[src/rtl/syn_syscall.sv]
// -----------------------------------------------------------------------------
// syn_syscall
//
// Syscall service unit for a single-cycle core. It watches the decoded syscall
// flag together with $v0/$a0 and implements three services:
//   v0 = 10       : halt the core (terminal until reset)
//   v0 = 34 or 1  : latch $a0 into the display register
//   v0 = 50       : pause the core until a resume pulse arrives
// Any other service code is a NOP. Service codes are compared on all 32 bits.
//
// Optional feature (macro SYSCALL_CNT_EN): when defined, the syscall_cnt port
// exists and counts accepted syscalls (16-bit, wrapping). The default build,
// with the macro undefined, has neither the port nor the counter.
//
// Ports:
//   clk          in   core clock, rising-edge
//   rst          in   asynchronous active-high reset
//   en           in   core step enable; syscalls are only taken when 1
//   syscall_en   in   decoded syscall flag for the current instruction
//   data_v0      in   [31:0] service code ($v0)
//   data_a0      in   [31:0] service argument ($a0)
//   resume       in   single-cycle continue pulse (leaves PAUSE)
//   stall        out  combinational; blocks PC and architectural writes
//   halted       out  registered; 1 while in HALT
//   display      out  [31:0] registered last displayed value
//   display_vld  out  registered; 1 once any display service executed
//   syscall_cnt  out  [15:0] accepted-syscall count (SYSCALL_CNT_EN only)
//
// Handshake note: there is no valid/ready pair here. A syscall is "accepted"
// in any cycle where the unit is in RUN, en=1 and syscall_en=1; stall is the
// only back-pressure signal and it takes effect in the same cycle.
// -----------------------------------------------------------------------------
module syn_syscall (
    input  logic        clk,
    input  logic        rst,
    input  logic        en,
    input  logic        syscall_en,
    input  logic [31:0] data_v0,
    input  logic [31:0] data_a0,
    input  logic        resume,
    output logic        stall,
    output logic        halted,
    output logic [31:0] display,
    output logic        display_vld
`ifdef SYSCALL_CNT_EN
    ,
    output logic [15:0] syscall_cnt
`endif
);

    typedef enum logic [1:0] {
        ST_RUN   = 2'd0,
        ST_PAUSE = 2'd1,
        ST_HALT  = 2'd2
    } state_t;

    localparam logic [31:0] CODE_HALT  = 32'd10;
    localparam logic [31:0] CODE_DISP  = 32'd34;
    localparam logic [31:0] CODE_DISP1 = 32'd1;
    localparam logic [31:0] CODE_PAUSE = 32'd50;

    state_t state;
    logic   skip;     // swallow the re-presented syscall after a PAUSE

    logic accept;
    logic take;
    logic is_halt;
    logic is_disp;
    logic is_pause;

    assign accept   = (state == ST_RUN) && en && syscall_en;
    // The first accept after leaving PAUSE is the same syscall instruction
    // again; it is consumed without any effect.
    assign take     = accept && !skip;
    assign is_halt  = (data_v0 == CODE_HALT);
    assign is_disp  = (data_v0 == CODE_DISP) || (data_v0 == CODE_DISP1);
    assign is_pause = (data_v0 == CODE_PAUSE);

    // Zero-latency stall; forced low during reset so the core is never held
    // while rst is asserted.
    assign stall = !rst &&
                   ((state != ST_RUN) || (take && (is_halt || is_pause)));

    always_ff @(posedge clk or posedge rst) begin
        if (rst) begin
            state       <= ST_RUN;
            skip        <= 1'b0;
            halted      <= 1'b0;
            display     <= 32'd0;
            display_vld <= 1'b0;
        end else begin
            case (state)
                ST_RUN: begin
                    if (accept && skip) begin
                        skip <= 1'b0;
                    end else if (take) begin
                        if (is_halt) begin
                            state  <= ST_HALT;
                            halted <= 1'b1;
                        end else if (is_pause) begin
                            state <= ST_PAUSE;
                            skip  <= 1'b1;
                        end else if (is_disp) begin
                            display     <= data_a0;
                            display_vld <= 1'b1;
                        end
                    end
                end
                ST_PAUSE: begin
                    if (resume) begin
                        state <= ST_RUN;
                    end
                end
                ST_HALT: begin
                    // Terminal: only reset leaves HALT.
                    halted <= 1'b1;
                end
                default: begin
                    state  <= ST_HALT;
                    halted <= 1'b1;
                end
            endcase
        end
    end

`ifdef SYSCALL_CNT_EN
    // Counts every effective accept, NOP codes included; the swallowed
    // re-presentation after PAUSE is not counted.
    always_ff @(posedge clk or posedge rst) begin
        if (rst) begin
            syscall_cnt <= 16'd0;
        end else if (take) begin
            syscall_cnt <= syscall_cnt + 16'd1;
        end
    end
`endif

endmodule

[config.mk]
export PLATFORM = ihp-sg13g2
export DESIGN_NAME = syn_syscall
export DESIGN_NICKNAME = d
export VERILOG_FILES = /design/src/rtl/syn_syscall.sv
export SDC_FILE = /design/constraint.sdc
export NUM_CORES = 1
export LEC_CHECK = 0
export ABC_AREA = 1
export BUFFER_PORTS_ARGS = -buffer_cell sg13g2_buf_1
export CELL_PAD_IN_SITES_DETAIL_PLACEMENT = 1
export CELL_PAD_IN_SITES_GLOBAL_PLACEMENT = 1
export CORE_MARGIN = 20
export CORE_UTILIZATION = 31
export CTS_BUF_LIST = sg13g2_buf_4 sg13g2_buf_8
export CTS_CLUSTER_DIAMETER = 50
export DETAILED_ROUTE_END_ITERATION = 8
export PLACE_DENSITY = 0.79
export SYNTH_ARGS = -nofsm -noshare
export SYNTH_HDL_FRONTEND = slang
export SYNTH_SLANG_ARGS = --single-unit
[constraint.sdc]
create_clock -name clk -period 1 [get_ports clk]
set_input_delay 0.2 -clock clk [delete_from_list [all_inputs] [get_ports clk]]
set_output_delay 0.2 -clock clk [all_outputs]
set_load 0.1 [all_outputs]
==> metrics.txt, run 1 <==
status=finished with violations; violated checks=negative setup slack; first-pass GRT wire length=13.6 mm; Worst setup EP type=primary output; PortBufs=103; layout overhead on the synthesized area=59.0%; initial antenna violation count=0; largest net degree at the start of global routing=9; max-capacitance violation count=0; mapped cell area=3180 um^2; Sink Count=37; Overflow after GRT=0; total CTS buffers=9; vias in the first global route=2053; post-route DRC violation count=0; DP Area=4460 um^2; Tot Pwr=2.80 mW; Worst Hold Class=input pin to flop; vias post-DR=1765; Final min period=1.21 ns; synth unique cells=22; Critical Path AT=1.01 ns; Layout fillers=722; RSZ-0062 raised after global routing=yes; Final Hold Fails=0; Main synth FF type=dfrbpq_1; slowest stage cell, crit path=dfrbpq_2; 1st-iter DRT viols=74; critical-path cell list=inv_2 -> nand2_2 -> or3_1 -> buf_1 -> a21o_1 -> a21oi_2 -> buf_8; row count=26; setup TNS=-4.95 ns; GRT Util Overall=6.34%; Fmax=824 MHz; CP required=0.80 ns; max-fanout violation count=0; CTS H-Tree Depth=3; I/O pin total=104; worst setup margin=-0.214 ns; GPL Wtd Cong=0.597; Crit Path Category=flop to primary output; syn nets=276; max-slew violations=0; Initial Util=32.1%; CP top delay family=buffers and inverters; Synth Instances=207; startpoint types=flop; Leak Pwr=300 nW; Reg clk slew, reported paths=0.04 ns; Cell Pwr Density=555 nW/um^2; hold buffers post-CTS=0; Die Wd=141 um; worst path bufs/invs=3; Final Cycle Share=121%; TritonCTS clock tree=built; die area=19900 um^2; fraction of layout cells with a size suffix above 1=38.9%; WL/cell=25.6 um; Final Cell Area=5050 um^2; n_taps=0; WL final=9.22 mm; Max transition margin=90.7%; Final nets=428; Seq cells post-synth=37; dpl hpwl=7.72 mm; ANT cells=0; Critical Path Fanout Max=2; Post-Route Skew=0.00379 ns; Worst IR Drop VDD=3.81 mV; sequential area share after synthesis=57.1%; vias per std cell=4.90; clock latency on the worst-skew pair=0.23 ns; synthesized area per cell=15.3 um^2; Synthesis Warnings=1; DRT Pass-1 Iters=4; Max clock buf depth=2; Die H=141 um; root cell of the clock tree=buf_4; # setup viols final=34; CP max stage delay=0.19 ns; Routed Antenna Nets=0; Slew @ Worst Pin=0.234 ns; Core Box Area=9910 um^2
[sequential cells by signal (all words and copies together), names as in the netlist]
name and flops:
display 32, state 2, display_vld 1, halted 1
skip 1
[path summary, 6_finish.rpt]
path | start | to | slack, ns | cells past startpoint
max | state[1] | stall | -0.21 | 7
min | data_a0[21] | display[21] | 0.13 | 3
max reg2reg | state[1] | display[9] | -0.16 | 11
min reg2reg | display[24] | display[24] | 0.28 | 2
max in group asynchronous | rst | display[31] | 0.43 | 3
min in group asynchronous | rst | skip | 0.26 | 2
[worst min-delay path, stage by stage]
cell and delay, ns:
buf_1 0.05, nand3_1 0.04, nand2_1 0.04
[through the flow]
stage / utilization, % / cells / hold slack, ns / setup slack [ns]
2_1_floorplan: - / 207 / 0.269 / -0.160
6_report: 51.0 / 360 / 0.132 / -0.214
4_1_cts: 47.5 / 358 / 0.125 / -0.238
3_5_place_dp: 45.1 / 343 / 0.277 / -0.237
5_1_grt: 51.0 / 360 / 0.119 / -0.298
3_3_place_gp: 45.1 / 343 / 0.275 / -0.181
[cell usage after synthesis (2+ instances only)]
cell	n	area (um^2)
nand3_1	34	308
o21ai_1	3	27.2
nand2_1	78	566
dfrbpq_1	37	1810
nor3_1	3	27.2
and2_1	3	27.2
buf_2	6	54.4
nand3b_1	2	25.4
nor2_1	17	123
buf_1	3	21.8
nand4_1	2	21.8
nor2b_1	2	18.1
inv_1	8	43.5
[final cells by class]
class                   count  area, um^2  area share (%)
flip-flops and latches     37        1820            36.0
repair buffers            150        1530            30.4
clock buffers               9         131            2.59
clock inverters             3        16.3           0.324
inverters                   9        70.8            1.40
multi-input cells         152        1480            29.3
[power breakdown]
| part | switching, mW | internal [mW] | total, mW |
|---|---|---|---|
| registers | 0.000000000118 | 1.98 | 1.98 |
| clock network | 0.345 | 0.338 | 0.683 |
| logic | 0.0714 | 0.0617 | 0.133 |
| total | 0.416 | 2.38 | 2.80 |
[repair_timing]
| item | 4_1_cts | 5_1_grt |
|---|---|---|
| endpoints found under the setup margin | 33 | 34 |
| setup buffers | 3 | 2 |
| gates resized for setup | 12 | 47 |
| cloned | 0 | 0 |
| pin swaps | 2 | 11 |
[cells in the final DEF, fill, tap and decap left out, types with 3 or more instances in the layout]
cell type  instances
buf_1             93
nand2_2           56
buf_2             41
dfrbpq_1          35
nand3_1           34
nand2_1           23
buf_8             11
nor2_1            10
buf_4              9
nor2_2             8
inv_1              8
buf_16             5
and2_1             3
o21ai_1            3
[routing by layer]
layer / GRT usage, % / wire length [um]
Metal2: 15.7 / 5040
Metal3: 10.3 / 4160
Metal4: 0 / 15
Metal5: 0 / 0
[cells by family (layout without fill, tap and decap cells)]
| kind of cell | Yosys count | after routing | share of synthesized area (%) |
|---|---|---|---|
| DFF | 37 | 37 | 57.1 |
| and+or+nand+nor | 146 | 146 | 36.9 |
| buffers and inverters | 18 | 171 | 4.00 |
| AOI/OAI and AO/OA | 6 | 6 | 2.00 |
Power figures use the tool's default switching activity.
==> run 2: changes to the inputs <==
==> config.mk (replaced) <==
export PLATFORM = ihp-sg13g2
export DESIGN_NAME = syn_syscall
export DESIGN_NICKNAME = d
export VERILOG_FILES = /design/src/rtl/syn_syscall.sv
export SDC_FILE = /design/constraint.sdc
export NUM_CORES = 1
export LEC_CHECK = 0
export BUFFER_PORTS_ARGS = -buffer_cell sg13g2_buf_1
export CELL_PAD_IN_SITES_DETAIL_PLACEMENT = 1
export CELL_PAD_IN_SITES_GLOBAL_PLACEMENT = 1
export CORE_MARGIN = 20
export CORE_UTILIZATION = 33
export CTS_BUF_LIST = sg13g2_buf_4 sg13g2_buf_8
export CTS_CLUSTER_DIAMETER = 50
export DETAILED_ROUTE_END_ITERATION = 8
export PLACE_DENSITY = 0.8
export SYNTH_ARGS = -nofsm -noshare
export SYNTH_HDL_FRONTEND = slang
export SYNTH_SLANG_ARGS = --single-unit
==> run 2 against run 1 <==
  * The flow still finishes with violations (negative setup slack)
  * Non-clock buffer count fell by 12
  * Total power increased by 0.17%
  * Sequential power about the same
  * Utilization up 1.1 points
  * Highest routed layer is now Metal5
==> metrics.txt, run 2 <==
largest registers=display: 32 flops, state: 2 flops; die area=18300 um^2; Crit Path Category=flop to primary output; 1st-iter DRT viols=89; Layout fillers=571; worst path bufs/invs=1; Fmax=781 MHz; ANT cells=0; DRT Pass-1 Iters=4; CP max stage delay=0.20 ns; hold buffers post-CTS=0; max reg flops=32; CTS H-Tree Depth=3; critical-path cell list=nor4_2 -> nand4_1 -> or4_1 -> a21oi_2 -> buf_8; root cell of the clock tree=buf_4; Synth top cells by count=37 x dfrbpq_1, 30 x mux2_1, 10 x nor4_1; post-route DRC violation count=0; CP top delay family=simple AND/OR/NAND/NOR gates; Worst Hold Class=input pin to flop; syn nets=187; Clock Power Share=23.8%; Reg clk slew, reported paths=0.04 ns; Final min period=1.28 ns; sequential area share after synthesis=60.7%; Core Box Area=8580 um^2; first-pass GRT wire length=12.5 mm; GPL Wtd Cong=0.627; mapped cell area=2990 um^2; TritonCTS clock tree=built; Main synth FF type=dfrbpq_1; I/O pin total=104; max-capacitance violation count=0; synth unique cells=20; Sink Count=37; largest net degree at the start of global routing=9; vias in the first global route=1674; Final Hold Fails=0; CP required=0.80 ns; violated checks=negative setup slack; GRT Util Overall=6.68%; Tot Pwr=2.81 mW; switching share of power=14.7%; dominant cell type by area after synthesis=dfrbpq_1; Die H=135 um; Post-Route Skew=0.00369 ns; max-slew violations=0; n_taps=0; # setup viols final=34; Max clock buf depth=2; Max transition margin=90.7%; Die Wd=135 um; Synthesis Warnings=1; Final nets=333; vias per std cell=5.61; Critical Path Fanout Max=3; clock latency on the worst-skew pair=0.22 ns; Yosys top cell area share=60.7%; row count=24; Int Pwr=2.39 mW; worst slack, placed=-0.583 ns; Critical Path AT=1.08 ns; Worst IR Drop VDD=12.5 mV; largest reg by FF count=display; Routed Antenna Nets=0; Synth Instances=118; status=finished with violations; Final Cycle Share=128%; vias post-DR=1486; PortBufs=103; WL/cell=33.3 um; layout overhead on the synthesized area=49.6%; dpl hpwl=7.47 mm; max-fanout violation count=0; fin util=52.1%; Reg power frac=70.7%; ranking of synthesized cells by area=dfrbpq_1 61%, mux2_1 18%, nor4_1 3.6%; total net switching power=413 uW; Initial Util=34.8%; count leader, synth=dfrbpq_1; total CTS buffers=9; commonest non-fill, non-tap cell in the layout=buf_1; worst setup margin=-0.281 ns; RSZ-0062 raised after global routing=yes; WL final=8.84 mm; Worst setup EP type=primary output; fraction of layout cells with a size suffix above 1=26.4%; synthesized area per cell=25.3 um^2; commonest cells after routing, fill and taps aside=92 x buf_1, 36 x dfrbpq_1, 35 x buf_2, 30 x mux2_1; Leak Pwr=262 nW; Overflow after GRT=0; slowest stage cell, crit path=dfrbpq_2; Slew @ Worst Pin=0.232 ns; Logic pwr share=5.5%; startpoint types=flop; Seq cells post-synth=37; setup TNS=-8.00 ns; initial antenna violation count=0; Cell Pwr Density=628 nW/um^2
[run 2: cell count changes in the layout (fill, tap and decap cells not counted), moves of 4 or more]
cell and change:
nor4_1 +5, buf_8 -5, nand2_1 -21, nor2_2 -8
nor2_1 -7, nor4_2 +9, mux2_1 +30, nand2_2 -56
nand3_1 -34, inv_1 -4, buf_2 -6
[run 2: metal layers]
metal   up-vias  GRT usage [%]  wire, um  part of all wire (%)
Metal1      771              -         -                     -
Metal2      692           16.4      4390                    50
Metal3       19           10.9      4310                    49
Metal4        4              0       130                   1.5
Metal5        -              0         5                 0.057
[run 2: worst register-to-register path, stage delays in order (launching register included)]
cell	delay (ns)
dfrbpq_2	0.20
buf_1	0.08
nor4_2	0.12
nand4_1	0.15
nor4_2	0.15
buf_8	0.14
buf_16	0.08
buf_16	0.06
mux2_1	0.16
[run 2: final cells by class]
type	count	area (um^2)	share of cell area (%)
clock buffers	9	131	2.92
clock inverters	3	16.3	0.365
inverters	2	12.7	0.284
multi-input cells	76	1140	25.5
flip-flops and latches	37	1810	40.6
repair buffers	138	1350	30.3
[run 2: metrics by stage]
step                      cell area (um^2)  hold WS (ns)  instances
after floorplan                       3030         0.284        118
after detailed placement              4110         0.305        251
after global placement                4100         0.296        249
after global routing                  4470         0.144        265
final                                 4470         0.162        265
after CTS                             4470         0.155        265
[run 2: kinds of logic (layout without fill, tap and decap cells)]
| kind of cell | count (synthesis) | count (layout) | share of synthesized area [%] |
|---|---|---|---|
| AO/OA/AOI/OAI | 6 | 6 | 1.88 |
| AND/OR/NAND/NOR | 37 | 37 | 14.5 |
| flip-flops | 37 | 37 | 60.7 |
| multiplexers | 33 | 33 | 20.2 |
| buffers and inverters | 5 | 152 | 2.73 |
[run 2: final timing paths]
kind / from / end / slack [ns] / cells past startpoint
max in group asynchronous: rst / display[14] / 0.43 / 3
setup reg to reg: skip / display[26] / -0.26 / 8
setup / recovery: skip / stall / -0.28 / 5
hold / removal: data_a0[2] / display[2] / 0.16 / 2
min in group asynchronous: rst / skip / 0.28 / 2
hold reg to reg: skip / skip / 0.31 / 2
[run 2: power by group through the flow]
stage	logic (mW)	registers (mW)	clock network (mW)
after detailed placement	0.152	2.01	0
after floorplan	0.0400	2.01	0
after global routing	0.166	1.98	0.749
final	0.153	1.98	0.668
after CTS	0.153	1.98	0.686
after global placement	0.144	2.01	0
[run 2: timing repair]
item,in CTS,in global routing
setup endpoints to repair,38,36
resized for setup,19,0
pin swaps,6,4
setup buffers,3,0
gates cloned,0,0
==> run 3: changes to the inputs <==
--- a/config.mk
+++ b/config.mk
@@ -9,11 +9,11 @@
 export CELL_PAD_IN_SITES_DETAIL_PLACEMENT = 1
 export CELL_PAD_IN_SITES_GLOBAL_PLACEMENT = 1
 export CORE_MARGIN = 20
-export CORE_UTILIZATION = 33
+export CORE_UTILIZATION = 36
 export CTS_BUF_LIST = sg13g2_buf_4 sg13g2_buf_8
 export CTS_CLUSTER_DIAMETER = 50
 export DETAILED_ROUTE_END_ITERATION = 8
-export PLACE_DENSITY = 0.8
+export PLACE_DENSITY = 0.83
 export SYNTH_ARGS = -nofsm -noshare
 export SYNTH_HDL_FRONTEND = slang
 export SYNTH_SLANG_ARGS = --single-unit
==> constraint.sdc (replaced) <==
create_clock -name clk -period 1.2 [get_ports clk]
set_input_delay 0.24 -clock clk [delete_from_list [all_inputs] [get_ports clk]]
set_output_delay 0.24 -clock clk [all_outputs]
set_load 0.1 [all_outputs]
==> run 3 against run 2 <==
  * The run still ends with negative setup slack unresolved
  * Final cell count grew 1.5%
  * Critical path depth grew 2
  * Flip-flop and latch count is the same
  * Die area shrank 5.9%
==> metrics.txt, run 3 (synthesis results as in run 2) <==
root cell of the clock tree=buf_4; max-slew violations=0; post-route DRC violation count=0; vias in the first global route=1670; worst slack, placed=-0.187 ns; Final Cycle Share=117%; Initial Util=37.9%; Logic pwr share=5.9%; Die Wd=131 um; layout overhead on the synthesized area=51.0%; GRT Util Overall=6.84%; WL/cell=31.5 um; critical-path cell list=buf_1 -> nor4_2 -> nand4_1 -> buf_1 -> or4_1 -> a21oi_2 -> buf_8; startpoint types=input pin; status=finished with violations; Tot Pwr=2.36 mW; 1st-iter DRT viols=46; worst path bufs/invs=3; largest reg by FF count=display; commonest non-fill, non-tap cell in the layout=buf_1; CP Depth=7; initial antenna violation count=0; Max transition margin=82.5%; CP required=0.96 ns; max-capacitance violation count=0; Final nets=337; total net switching power=351 uW; Register-to-Register Path Depth=7; Reg clk slew, reported paths=0.04 ns; Max clock buf depth=2; commonest cells after routing, fill and taps aside=107 x buf_1, 36 x dfrbpq_1, 30 x mux2_1, 23 x buf_2, 13 x nor4_2; Reg power frac=70.2%; fin util=57.2%; Routed Antenna Nets=0; total CTS buffers=9; Int Pwr=2.00 mW; dpl hpwl=6.93 mm; n_taps=0; PortBufs=103; slowest stage cell, crit path=or4_1; fraction of layout cells with a size suffix above 1=23.4%; WL final=8.46 mm; Final Hold Fails=0; Overflow after GRT=0; worst setup margin=-0.202 ns; Die H=131 um; Fmax=713 MHz; violated checks=negative setup slack; largest registers=display: 32 flops, state: 2 flops; die area=17200 um^2; largest net degree at the start of global routing=9; Post-Route Skew=0.00357 ns; # setup viols final=31; clock latency on the worst-skew pair=0.22 ns; DRT Pass-1 Iters=3; placed insts=245; r2r startpoint=skip; Critical Path End=stall; max reg flops=32; Leak Pwr=213 nW; CP max stage delay=0.20 ns; Metal4 wire length=22 um; CP top delay family=simple AND/OR/NAND/NOR gates; CTS H-Tree Depth=3; Slew @ Worst Pin=0.440 ns; worst reg2reg setup slack=-0.05 ns; Worst IR Drop VDD=3.37 mV; first-pass GRT wire length=12.5 mm; TritonCTS clock tree=built; CP startpoint=data_v0[14]; switching share of power=14.9%; vias post-DR=1485; Clock Power Share=23.9%; Crit Path Category=input pin to primary output; Worst R2R End=display[12]; Sink Count=37; Core Box Area=7890 um^2; Critical Path Fanout Max=2; WL Metal2=4.34 mm; vias per std cell=5.52; max-fanout violation count=0; Worst Hold Class=input pin to flop; GPL Wtd Cong=0.633; Critical Path AT=1.16 ns; wire length on Metal3=4.10 mm; ANT cells=0; fin cells=269; Final min period=1.40 ns; Cell Pwr Density=522 nW/um^2; RSZ-0062 raised after global routing=yes; row count=23; most frequent CP cell=buf_1; I/O pin total=104; Worst setup EP type=primary output; hold buffers post-CTS=0
run 3: cell types whose count changed in the layout (fill, tap and decap cells not counted), sizes merged:
cell	previous run	this run
buf	147	151
run 3: worst min path at each step:
stage,start,to,slack [ns],cells past startpoint
2_1_floorplan,skip,skip,0.28,2
3_3_place_gp,halted,halted,0.30,2
3_5_place_dp,halted,halted,0.30,2
4_1_cts,data_a0[27],display[27],0.19,2
5_1_grt,data_a0[16],display[16],0.18,2
6_report,data_a0[4],display[4],0.20,2
run 3: layout make-up:
class,instances,area (um^2)
Clock buffer,9,131
Clock inverter,3,16.3
Fill cell,512,3380
Inverter,2,10.9
Multi-Input combinational cell,76,1190
Sequential cell,37,1810
Timing Repair Buffer,142,1350
run 3: metrics by stage:
stage / hold WS (ns) / cell area [um^2] / TNS, ns
6_report: 0.203 / 4510 / -1.11
4_1_cts: 0.193 / 4390 / -1.93
3_3_place_gp: 0.300 / 4040 / -3.48
2_1_floorplan: 0.284 / 3020 / -4.02
5_1_grt: 0.176 / 4510 / -2.82
3_5_place_dp: 0.301 / 4040 / -4.90
run 3: repair_timing:
item,CTS,global route
setup endpoints to repair,24,38
gates resized for setup,12,13
pin swaps,10,7
setup buffers,10,7
run 3: power by group through the flow:
stage	Combinational, mW	Clock, mW	Sequential (mW)
floorplan	0.0332	0	1.67
global placement	0.116	0	1.67
detailed placement	0.121	0	1.67
CTS	0.129	0.575	1.65
global route	0.149	0.628	1.65
finish	0.139	0.562	1.65
run 3: per-layer routing:
| metal | global-route usage (%) | part of all wire, % |
|---|---|---|
| Metal4 | 0 | 0.26 |
| Metal3 | 11.8 | 48 |
| Metal5 | 0 | 0 |
| Metal2 | 16.0 | 51 |
